===== src/rtl/muldiv_pkg.sv =====
// Shared encodings, FSM state type and counter sizing for the iterative HI/LO multiply/divide unit.
package muldiv_pkg;

   localparam logic [1:0] OP_MULT  = 2'b00;
   localparam logic [1:0] OP_MULTU = 2'b01;
   localparam logic [1:0] OP_DIV   = 2'b10;
   localparam logic [1:0] OP_DIVU  = 2'b11;

   typedef enum logic [1:0] {
      ST_IDLE,
      ST_CALC,
      ST_FIX
   } state_e;

   // Bits needed to count 0..n-1 (ceil(log2(n))), minimum 1.
   function automatic int unsigned log2(input int unsigned n);
      int unsigned r;
      r = 1;
      for (int unsigned i = 1; i < 32; i++) begin
         if ((64'd1 << i) < 64'(n)) r = i + 1;
      end
      return r;
   endfunction

endpackage


===== src/rtl/muldiv_step.sv =====
// One combinational iteration: right-shifting shift-add multiply or one restoring-division quotient bit.
module muldiv_step
   import muldiv_pkg::*;
#(
   parameter int unsigned WIDTH = 32
) (
   input  logic               is_div,
   input  logic [2*WIDTH-1:0] acc,
   input  logic [WIDTH-1:0]   opnd,
   input  logic               mul_bit,
   input  logic               div_bit,
   output logic [2*WIDTH-1:0] acc_next
);

   logic [WIDTH:0]   sum;
   logic [WIDTH:0]   rem_sh;
   logic [WIDTH:0]   diff;
   logic             fits;
   logic [WIDTH-1:0] rem_new;

   always_comb begin
      // Multiply: add multiplicand into the upper half, then shift the whole product right.
      sum     = {1'b0, acc[2*WIDTH-1:WIDTH]} + (mul_bit ? {1'b0, opnd} : '0);
      // Divide: upper half is the partial remainder, lower half collects quotient bits.
      rem_sh  = {acc[2*WIDTH-1:WIDTH], div_bit};
      diff    = rem_sh - {1'b0, opnd};
      fits    = (rem_sh >= {1'b0, opnd});
      rem_new = fits ? diff[WIDTH-1:0] : rem_sh[WIDTH-1:0];
      if (is_div) acc_next = {rem_new, acc[WIDTH-2:0], fits};
      else        acc_next = {sum, acc[WIDTH-1:1]};
   end

endmodule


===== src/rtl/muldiv_unit.sv =====
// Iterative MULT/MULTU/DIV/DIVU unit holding architectural HI/LO; busy stalls the pipeline while in flight.
module muldiv_unit
   import muldiv_pkg::*;
#(
   parameter int unsigned WIDTH = 32
) (
   input  logic             clk,
   input  logic             rst,
   input  logic             start,
   input  logic [1:0]       op,
   input  logic [WIDTH-1:0] a,
   input  logic [WIDTH-1:0] b,
   input  logic             hi_we,
   input  logic             lo_we,
   input  logic [WIDTH-1:0] wdata,
   output logic             busy,
   output logic             done,
   output logic [WIDTH-1:0] hi,
   output logic [WIDTH-1:0] lo
);

   localparam int unsigned   CW   = log2(WIDTH);
   localparam logic [CW-1:0] LAST = CW'(WIDTH - 1);

   state_e               state_q, state_d;
   logic                 busy_q, busy_d;
   logic                 done_q, done_d;
   logic [WIDTH-1:0]     hi_q, hi_d;
   logic [WIDTH-1:0]     lo_q, lo_d;
   logic [2*WIDTH-1:0]   acc_q, acc_d;
   logic [WIDTH-1:0]     opnd_q, opnd_d;
   logic [WIDTH-1:0]     shf_q, shf_d;
   logic [CW-1:0]        cnt_q, cnt_d;
   logic                 is_div_q, is_div_d;
   logic                 neg_p_q, neg_p_d;
   logic                 neg_r_q, neg_r_d;
   logic                 div0_q, div0_d;

   logic [2*WIDTH-1:0]   acc_next;
   logic                 sgn;
   logic [WIDTH-1:0]     a_mag, b_mag;
   logic [2*WIDTH-1:0]   prod_fix;
   logic [WIDTH-1:0]     quot_fix, rem_fix;

   muldiv_step #(.WIDTH(WIDTH)) u_step (
      .is_div   (is_div_q),
      .acc      (acc_q),
      .opnd     (opnd_q),
      .mul_bit  (shf_q[0]),
      .div_bit  (shf_q[WIDTH-1]),
      .acc_next (acc_next)
   );

   always_comb begin
      sgn      = ~op[0];
      a_mag    = (sgn && a[WIDTH-1]) ? -a : a;
      b_mag    = (sgn && b[WIDTH-1]) ? -b : b;
      prod_fix = neg_p_q ? -acc_q : acc_q;
      quot_fix = neg_p_q ? -acc_q[WIDTH-1:0] : acc_q[WIDTH-1:0];
      rem_fix  = neg_r_q ? -acc_q[2*WIDTH-1:WIDTH] : acc_q[2*WIDTH-1:WIDTH];

      state_d  = state_q;
      done_d   = 1'b0;
      hi_d     = hi_q;
      lo_d     = lo_q;
      acc_d    = acc_q;
      opnd_d   = opnd_q;
      shf_d    = shf_q;
      cnt_d    = cnt_q;
      is_div_d = is_div_q;
      neg_p_d  = neg_p_q;
      neg_r_d  = neg_r_q;
      div0_d   = div0_q;

      case (state_q)
         ST_IDLE: begin
            if (hi_we) hi_d = wdata;
            if (lo_we) lo_d = wdata;
            if (start) begin
               is_div_d = op[1];
               // Multiply iterates over the multiplier; divide shifts the dividend in MSB first.
               opnd_d   = op[1] ? b_mag : a_mag;
               shf_d    = op[1] ? a_mag : b_mag;
               neg_p_d  = sgn && (a[WIDTH-1] ^ b[WIDTH-1]);
               neg_r_d  = sgn && a[WIDTH-1] && op[1];
               div0_d   = op[1] && (b == '0);
               acc_d    = '0;
               cnt_d    = '0;
               state_d  = ST_CALC;
            end
         end
         ST_CALC: begin
            acc_d = acc_next;
            shf_d = is_div_q ? (shf_q << 1) : (shf_q >> 1);
            cnt_d = cnt_q + CW'(1);
            if (cnt_q == LAST) state_d = ST_FIX;
         end
         ST_FIX: begin
            if (is_div_q) begin
               // A zero divisor leaves |a| as the remainder, so sign fix-up restores a into HI.
               lo_d = div0_q ? '1 : quot_fix;
               hi_d = rem_fix;
            end else begin
               hi_d = prod_fix[2*WIDTH-1:WIDTH];
               lo_d = prod_fix[WIDTH-1:0];
            end
            done_d  = 1'b1;
            state_d = ST_IDLE;
         end
         default: state_d = ST_IDLE;
      endcase

      busy_d = (state_d != ST_IDLE);
   end

   always_ff @(posedge clk or negedge rst) begin
      if (!rst) begin
         state_q  <= ST_IDLE;
         busy_q   <= 1'b0;
         done_q   <= 1'b0;
         hi_q     <= '0;
         lo_q     <= '0;
         acc_q    <= '0;
         opnd_q   <= '0;
         shf_q    <= '0;
         cnt_q    <= '0;
         is_div_q <= 1'b0;
         neg_p_q  <= 1'b0;
         neg_r_q  <= 1'b0;
         div0_q   <= 1'b0;
      end else begin
         state_q  <= state_d;
         busy_q   <= busy_d;
         done_q   <= done_d;
         hi_q     <= hi_d;
         lo_q     <= lo_d;
         acc_q    <= acc_d;
         opnd_q   <= opnd_d;
         shf_q    <= shf_d;
         cnt_q    <= cnt_d;
         is_div_q <= is_div_d;
         neg_p_q  <= neg_p_d;
         neg_r_q  <= neg_r_d;
         div0_q   <= div0_d;
      end
   end

   assign busy = busy_q;
   assign done = done_q;
   assign hi   = hi_q;
   assign lo   = lo_q;

endmodule


===== config.mk =====
export PLATFORM = ihp-sg13g2
export DESIGN_NAME = muldiv_unit
export DESIGN_NICKNAME = d
export VERILOG_FILES = /design/src/rtl/muldiv_pkg.sv /design/src/rtl/muldiv_step.sv /design/src/rtl/muldiv_unit.sv
export SDC_FILE = /design/constraint.sdc
export NUM_CORES = 1
export LEC_CHECK = 0
export CORE_MARGIN = 24
export CORE_UTILIZATION = 60
export DETAILED_ROUTE_END_ITERATION = 8
export DONT_BUFFER_PORTS = 1
export PLACE_DENSITY = 0.81
export SLEW_MARGIN = 10
export SYNTH_ARGS = -nofsm -noshare
export SYNTH_HDL_FRONTEND = slang
export SYNTH_HIERARCHICAL = 1
export SYNTH_SLANG_ARGS = --single-unit

===== constraint.sdc =====
create_clock -name clk -period 3 [get_ports clk]
set_clock_uncertainty 0.1 [all_clocks]
set_input_delay 0.45 -clock clk [delete_from_list [all_inputs] [get_ports clk]]
set_output_delay 0.45 -clock clk [all_outputs]
set_load 0.01 [all_outputs]

==> summary.md, run 1 <==
| Metric | Value |
|---|---|
| Fin nets | `2676` |
| Critical path arrival | `a little over 3000 ps` |
| Antenna diodes | `0` |
| Antenna violations before repair | `0` |
| Synth top area share | `a little under a third` |
| Max-fanout violation count | `0` |
| Fraction of layout cells with a size suffix above 1 | `4.51%` |
| I/O pins | `roughly 170` |
| IO Port Bufs | `0` |
| Peak supply drop | `50.1 mV` |
| Routed WL | `between 70000 and 80000 µm` |
| Fillers | `2724` |
| Routed len/inst | `29.9 µm` |
| Fmax | `0.339 GHz` |
| CP Capture Type | `register` |
| Compound-Gate Fraction of Synth Area | `between 10% and 20%` |
| Quantity of hold-fixing buffers added after cts | `0` |
| Xor/xnor cell area share of the yosys netlist | `9.44%` |
| Relative slew slack | `74.8%` |
| CTS Buf Count | `31` |
| Die width | `around 280 µm` |
| DRC viols | `0` |
| Num rows | `just over 60` |
| Top Usage Layer GRT | `Metal2` |
| Starting utilization of the core area | `60.9%` |
| Tcrit/Tclk final | `a little over nine tenths` |
| All-Layer GR Usage | `between 10% and 20%` |
| Area Overhead vs Synth | `5.62%` |
| Placed cell areas | `between 30000 and 40000 µm²` |
| Synth cell types | `36` |
| Final Hold Viols | `0` |
| Syn Std Cell Area | `~33000 µm²` |
| Largest fanout on the critical path | `8` |
| PwrDens | `between 500 and 600 nW/µm²` |
| Internal power | `~11 mW` |
| Cell taking the most area after synthesis | `dfrbpq_1` |
| Most frequent cells in the layout | `buf_1 (282), o21ai_1 (273), nand2_1 (204)` |
| Slack of the critical path | `roughly 47 ps` |
| Largest cells by area after synthesis | `dfrbpq_1 (31%), o21ai_1 (7.6%), xnor2_1 (6.2%)` |
| Metal4 Usage GRT | `less than 1%` |
| Clk buf depth | `3` |
| Largest family of logic cells by synthesized area | `simple AND/OR/NAND/NOR gates` |
| Vias in the first global route | `about 17000` |
| Max Cap Viol | `0` |
| Syn Inst Count | `between 2000 and 2500` |
| Via count | `between 15000 and 20000` |
| Pins Over Slew Limit | `0` |
| Reg clk slew, reported paths | `approximately 30 ps` |
| Grt Metal2 use | `around 29%` |
| Die Span Y | `282 µm` |
| Post-route ant nets | `0` |
| Overall Power | `~18 mW` |
| Die area | `slightly below 80000 µm²` |
| Worst path required time | `around 3000 ps` |
| Sequential share of power | `between 30% and 40%` |
| Setup WS pre-CTS | `-31.4 ps` |
| Setup Crit Path Kind | `register to register` |
| DR iter-0 viols | `around 1600` |
| Yosys Warn Count | `4` |
| Largest net degree at the start of global routing | `just over 200` |
| Commonest non-fill, non-tap cell in the layout | `buf_1` |
| First-pass GRT wire length | `118000 µm` |
| Yosys reg bits | `205` |
| CTS sink count | `205` |
| Clock power share | `13.0%` |
| Critical path startpoint category | `register` |
| Worst-skew pair later-pin latency | `just over 300 ps` |
| RSZ-0062 raised after global routing | `yes` |
| N_taps | `0` |
| Total grt overflow | `0` |
| Area of the core | `around 54000 µm²` |
| Sw Share | `38.8%` |
| Net Sw Power | `6.87 mW` |
| Final Util | `between 60% and 70%` |
| Avg Vias per Cell | `7.25` |
| First-pass DRT Iterations | `4` |
| Root Buffer | `buf_8` |
| Post-Syn Area per Cell | `13.2 µm²` |
| Simple-gate share of the synthesized area | `approximately 25%` |
| H-tree Lvls | `2` |
| Tightest Hold Check Type | `input port to asynchronous set/reset pin` |
| Metal3 Usage GRT | `between 10% and 20%` |
| Design area | `34600 µm²` |
| Status | `finished, final reports clean` |
| Period minus WS final | `between 2000 and 3000 ps` |
| Leak | `between 1000 and 1500 nW` |
| Multiplexer share of the synthesized area | `6.09%` |
| Gpl congestion | `approximately 0.64` |
| Finish-stage setup viols | `0` |
| Logic pwr share | `50.3%` |
| Dpl hpwl | `61200 µm` |
| Sequential fraction of the synthesis area | `just over 30%` |
| Net count after synthesis | `between 2000 and 3000` |
| Worst-margin pin slew | `around 630 ps` |
| CTS tree | `built` |
[final cells by class]
cell class	count	area, µm²	share of cell area, %
repair buffers	315	2430	7.02
clock buffers	34	1410	4.08
multi-input cells	1870	19900	57.4
inverters	150	816	2.36
flip-flops and latches	205	10100	29.1
[sequential cells by signal, indices dropped and copies added (netlist names)]
| register | cells |
|---|---|
| busy | 1 |
| opnd_q | 32 |
| neg_p_q | 1 |
| hi | 32 |
| cnt_q | 5 |
| done | 1 |
| div0_q | 1 |
| neg_r_q | 1 |
| state_q | 2 |
| is_div_q | 1 |
| shf_q | 32 |
| lo | 32 |
| acc_q | 64 |
[stage by stage]
step | std cells | hold slack [ps] | setup TNS [ps]
finish | 2574 | 156 | 0
global route | 2574 | 193 | -247
CTS | 2555 | 190 | 0
detailed placement | 2520 | 182 | -32.1
global placement | 2520 | 180 | 0
floorplan | 2473 | 160 | 0
[power groups by stage]
stage	Sequential, mW	Combinational, mW	Clock (mW)
2_1_floorplan	6.02	6.84	0
3_3_place_gp	6.46	8.21	0
3_5_place_dp	6.50	8.53	0
4_1_cts	6.49	8.60	2.30
5_1_grt	6.63	9.74	2.40
6_report	6.51	8.91	2.30
[cell usage after synthesis]
cell,n
o21ai_1,273
dfrbpq_1,205
nand2_1,204
buf_1,181
nor2_1,163
a21oi_1,158
a22oi_1,157
inv_1,150
xnor2_1,141
mux2_1,110
nand3_1,93
nand2b_1,82
xor2_1,72
nor3_1,52
buf_2,47
nor2b_1,45
nand4_1,44
and2_1,40
and3_1,39
a221oi_1,36
nor4_1,30
a21o_1,23
or2_1,22
nand3b_1,19
and4_1,18
nor4_2,14
or3_1,13
buf_4,12
or4_1,12
buf_8,8
a21oi_2,4
nand2_2,2
nand2b_2,1
nor2_2,1
nor2b_2,1
nor3_2,1
[cells by family (layout without fill, tap and decap cells)]
group,count (synthesis),count (layout)
flops,205,205
simple gates,896,896
xor+xnor,213,213
buf+inv,398,499
compound gates,651,651
mux,110,110
[layer usage]
metal	wire [µm]	vias to the layer above
Metal1	-	8961
Metal2	35500	8661
Metal3	35400	1024
Metal4	6060	13
Metal5	80	-
[critical path: stages (launching register included)]
cell      delay [ps]
dfrbpq_2         200
buf_8             90
buf_4            100
buf_8             80
buf_2            110
a21oi_1           80
or4_1            230
o21ai_1          160
nand3_1          120
nand4_1           90
a21oi_1           60
o21ai_1          130
buf_1            100
a21oi_1           70
o21ai_1          120
a21o_2           160
a21oi_1           70
o21ai_1          130
a21oi_2          130
nor2_2            90
nand3_1           90
a22oi_1          110
or3_1            100
a22oi_1           70
inv_1             40
[worst paths after layout]
check / start / cells after the start / endpoint / slack (ps)
worst max-delay path: shf_q[0] / 24 / acc_q[63] / 50
worst min-delay path: rst / 0 / lo[6] / 160
worst max register to register: shf_q[0] / 24 / acc_q[63] / 50
worst min register to register: cnt_q[4] / 1 / cnt_q[4] / 190
max in group asynchronous: rst / 0 / shf_q[20] / 2430
min in group clk: cnt_q[4] / 1 / cnt_q[4] / 190
[what timing repair did]
item,4_1_cts,5_1_grt
setup buffers,1,19
endpoints found under the setup margin,2,32
resized for setup,2,33
endpoints found under the hold margin,0,0
pin swaps,1,33
No activity file was read; power rests on OpenSTA's default activity.
==> inputs of run 2 (changes only) <==
--- a/config.mk
+++ b/config.mk
@@ -9,7 +9,7 @@
 export CORE_UTILIZATION = 60
 export DETAILED_ROUTE_END_ITERATION = 8
 export DONT_BUFFER_PORTS = 1
-export PLACE_DENSITY = 0.81
+export PLACE_DENSITY = 0.77
 export SLEW_MARGIN = 10
 export SYNTH_ARGS = -nofsm -noshare
 export SYNTH_HDL_FRONTEND = slang
==> run 2 against run 1 <==
- global-route usage up 0.089 points
- largest cell class unchanged
- maximum frequency is 0.20% lower
- first-iteration DRC count decreased by 6.1%
- sequential power shrank 0.6%
- non-clock buffer count rose by 18
- critical path depth decreased by 4
- sequential share of layout area down 0.16 points
- total power is 0.45% higher
- critical endpoint is now acc_q[62]
==> summary.md, run 2 (same netlist as run 1, synthesis figures left out) <==
| Metric | Value |
|---|---|
| Status | `finished, final reports clean` |
| Die width | `282 µm (unchanged)` |
| Multi-input gate area | `19900 µm² (about the same)` |
| Final Util | `64.6% (+0.32 points)` |
| Most frequent cells in the layout | `buf_1 (298), o21ai_1 (273), nand2_1 (203)` |
| H-tree Lvls | `2 (unchanged)` |
| Die Span Y | `282 µm (unchanged)` |
| Fraction of layout cells with a size suffix above 1 | `4.59% (+0.084 points)` |
| All-Layer GR Usage | `12.2% (+0.089 points)` |
| Area of the core | `53800 µm² (unchanged)` |
| CP delay by family, top | `simple AND/OR/NAND/NOR gates` |
| CP bufs+invs | `3 (-3)` |
| CP Capture Type | `register` |
| Max-fanout violation count | `0 (unchanged)` |
| Design area | `34800 µm² (+0.50%)` |
| Crit path largest cell delay | `230 ps (about the same)` |
| Pins Over Slew Limit | `0 (unchanged)` |
| Period minus WS final | `2960 ps (+6.05 ps)` |
| CTS Buf Count | `31 (unchanged)` |
| Starting utilization of the core area | `60.9% (unchanged)` |
| Max Cap Viol | `0 (unchanged)` |
| Antenna violations before repair | `0 (unchanged)` |
| Worst-margin pin slew | `557 ps (-73.9 ps)` |
| I/O pins | `169 (unchanged)` |
| Peak supply drop | `40.7 mV (-19%)` |
| DRT Metal2 WL | `36900 µm (+4.1%)` |
| Layout Cells excl Fill | `2592 (+0.70%)` |
| Vias in the first global route | `17400 (+0.080%)` |
| Slack of the critical path | `40.7 ps (-6.05 ps)` |
| Avg Vias per Cell | `7.14 (-1.4%)` |
| Post-route ant nets | `0 (unchanged)` |
| PwrDens | `512 nW/µm² (about the same)` |
| Gpl congestion | `0.604 (-6.2%)` |
| Most frequent CP cell | `a221oi_1` |
| CTS sink count | `205 (unchanged)` |
| Dpl hpwl | `61200 µm (about the same)` |
| Num rows | `61 (unchanged)` |
| Leak | `1380 nW (-1.3%)` |
| Relative slew slack | `77.8% (+2.9 points)` |
| Worst-path cell with the longest stage delay | `or4_1` |
| IO Port Bufs | `0 (unchanged)` |
| Critical path arrival | `3050 ps (+20 ps)` |
| CTS tree | `built` |
| First-pass GRT wire length | `119000 µm (+0.75%)` |
| Largest net degree at the start of global routing | `206 (unchanged)` |
| Routed WL | `77100 µm (+0.13%)` |
| Setup WS pre-CTS | `-35.0 ps (-3.68 ps)` |
| Fillers | `2776 (+1.9%)` |
| Final Hold Viols | `0 (unchanged)` |
| Clk buf depth | `3 (unchanged)` |
| Placed cell areas | `33000 µm² (+0.33%)` |
| Total grt overflow | `0 (unchanged)` |
| Largest fanout on the critical path | `6 (-2)` |
| Commonest non-fill, non-tap cell in the layout | `buf_1` |
| Metal4 WL | `5220 µm (-14%)` |
| First-pass DRT Iterations | `5 (+1)` |
| Root Buffer | `buf_8` |
| Die area | `79300 µm² (unchanged)` |
| Fmax | `0.338 GHz (-0.20%)` |
| Critical path startpoint category | `register` |
| Max FFs per register | `64 (unchanged)` |
| N_taps | `0 (unchanged)` |
| Inst Count DP | `2535 (+0.60%)` |
| Most flops, register | `acc_q` |
| Via count | `18500 (-0.75%)` |
| WL Metal3 | `34900 µm (-1.6%)` |
| Register Area | `10100 µm² (about the same)` |
| RSZ-0062 raised after global routing | `yes` |
| Setup Crit Path Kind | `register to register` |
| Tightest Hold Check Type | `input port to asynchronous set/reset pin` |
| Worst-skew pair later-pin latency | `320 ps (about the same)` |
| Reg clk slew, reported paths | `30 ps (about the same)` |
| Routed len/inst | `29.7 µm (-0.57%)` |
| Worst path required time | `3100 ps (+20 ps)` |
| Area Overhead vs Synth | `6.15%` |
| Worst path cell trace | `buf_2 -> a221oi_1 -> a221oi_1 -> a221oi_1 -> buf_2 -> nand3b_1 -> and3_1 -> a21o_1 -> nand3_1 -> nand4_1 -> and4_1 -> nand2_2 -> and4_1 -> or4_1 -> and3_1 -> nor4_2 -> xnor2_1 -> a21oi_1 -> a22oi_1 -> inv_1` |
| DR iter-0 viols | `1469 (-6.1%)` |
| Worst hold slack | `173 ps (+16.6 ps)` |
| Antenna diodes | `0 (unchanged)` |
| Finish-stage setup viols | `0 (unchanged)` |
| DRC viols | `0 (unchanged)` |
| Fin nets | `2694 (+0.67%)` |
| Tcrit/Tclk final | `98.6% (+0.20 points)` |
## run 2: cell types whose count changed in the layout (fill, tap and decap cells not counted), moves of 2 or more
cell      change
buf_1        +16
dfrbpq_1      +2
buf_8         +2
dfrbpq_2      -2
## run 2: path summary, 6_finish.rpt
kind	startpoint	end	slack (ps)	cells past startpoint
setup / recovery	acc_q[34]	acc_q[62]	40	20
max in group asynchronous	rst	shf_q[24]	2280	0
hold / removal	rst	lo[2]	170	0
hold reg to reg	cnt_q[4]	cnt_q[4]	190	1
min in group clk	op[1]	neg_r_q	180	2
setup reg to reg	acc_q[34]	acc_q[62]	40	20
## run 2: cell type report
cell class | count | area share (%)
Clock buffer | 34 | 4.06
Timing Repair Buffer | 333 | 7.46
Multi-Input combinational cell | 1870 | 57.2
Sequential cell | 205 | 28.9
Inverter | 150 | 2.35
## run 2: worst register-to-register path, stage delays in order, from the launching register on
cell      delay (ps)
dfrbpq_2         180
buf_2            100
a221oi_1         140
a221oi_1         160
a221oi_1         220
buf_2            150
nand3b_1          80
and3_1           130
a21o_1           110
nand3_1          160
nand4_1           90
and4_1           190
nand2_2           70
and4_1           110
or4_1            230
and3_1           110
nor4_2           160
xnor2_1          130
a21oi_1           80
a22oi_1           90
inv_1             50
## run 2: per-stage QoR
stage | power (mW) | setup TNS (ps)
after floorplan | 12.9 | 0
after global placement | 14.8 | 0
after detailed placement | 15.1 | -35.0
after CTS | 17.5 | -6.86
after global routing | 18.9 | -1350
final | 17.8 | 0
## run 2: report_power, final
part | internal (mW) | switching (mW) | total, mW
logic | 3.91 | 5.08 | 8.99
clock network | 1.49 | 0.839 | 2.33
registers | 5.50 | 0.975 | 6.47
total | 10.9 | 6.89 | 17.8
## run 2: per-layer routing
metal	share of wire (%)	vias to the layer above	GRT usage, %
Metal1	-	8996	-
Metal4	6.8	20	0.401
Metal3	45	925	19.6
Metal5	0.16	-	0
Metal2	48	8578	30.0
## run 2: repair_timing
item                                    CTS  global route
pin swaps                                 3            19
hold buffers                              0             0
gates resized for setup                   2            40
setup buffers                             4            19
endpoints found under the setup margin    2            32
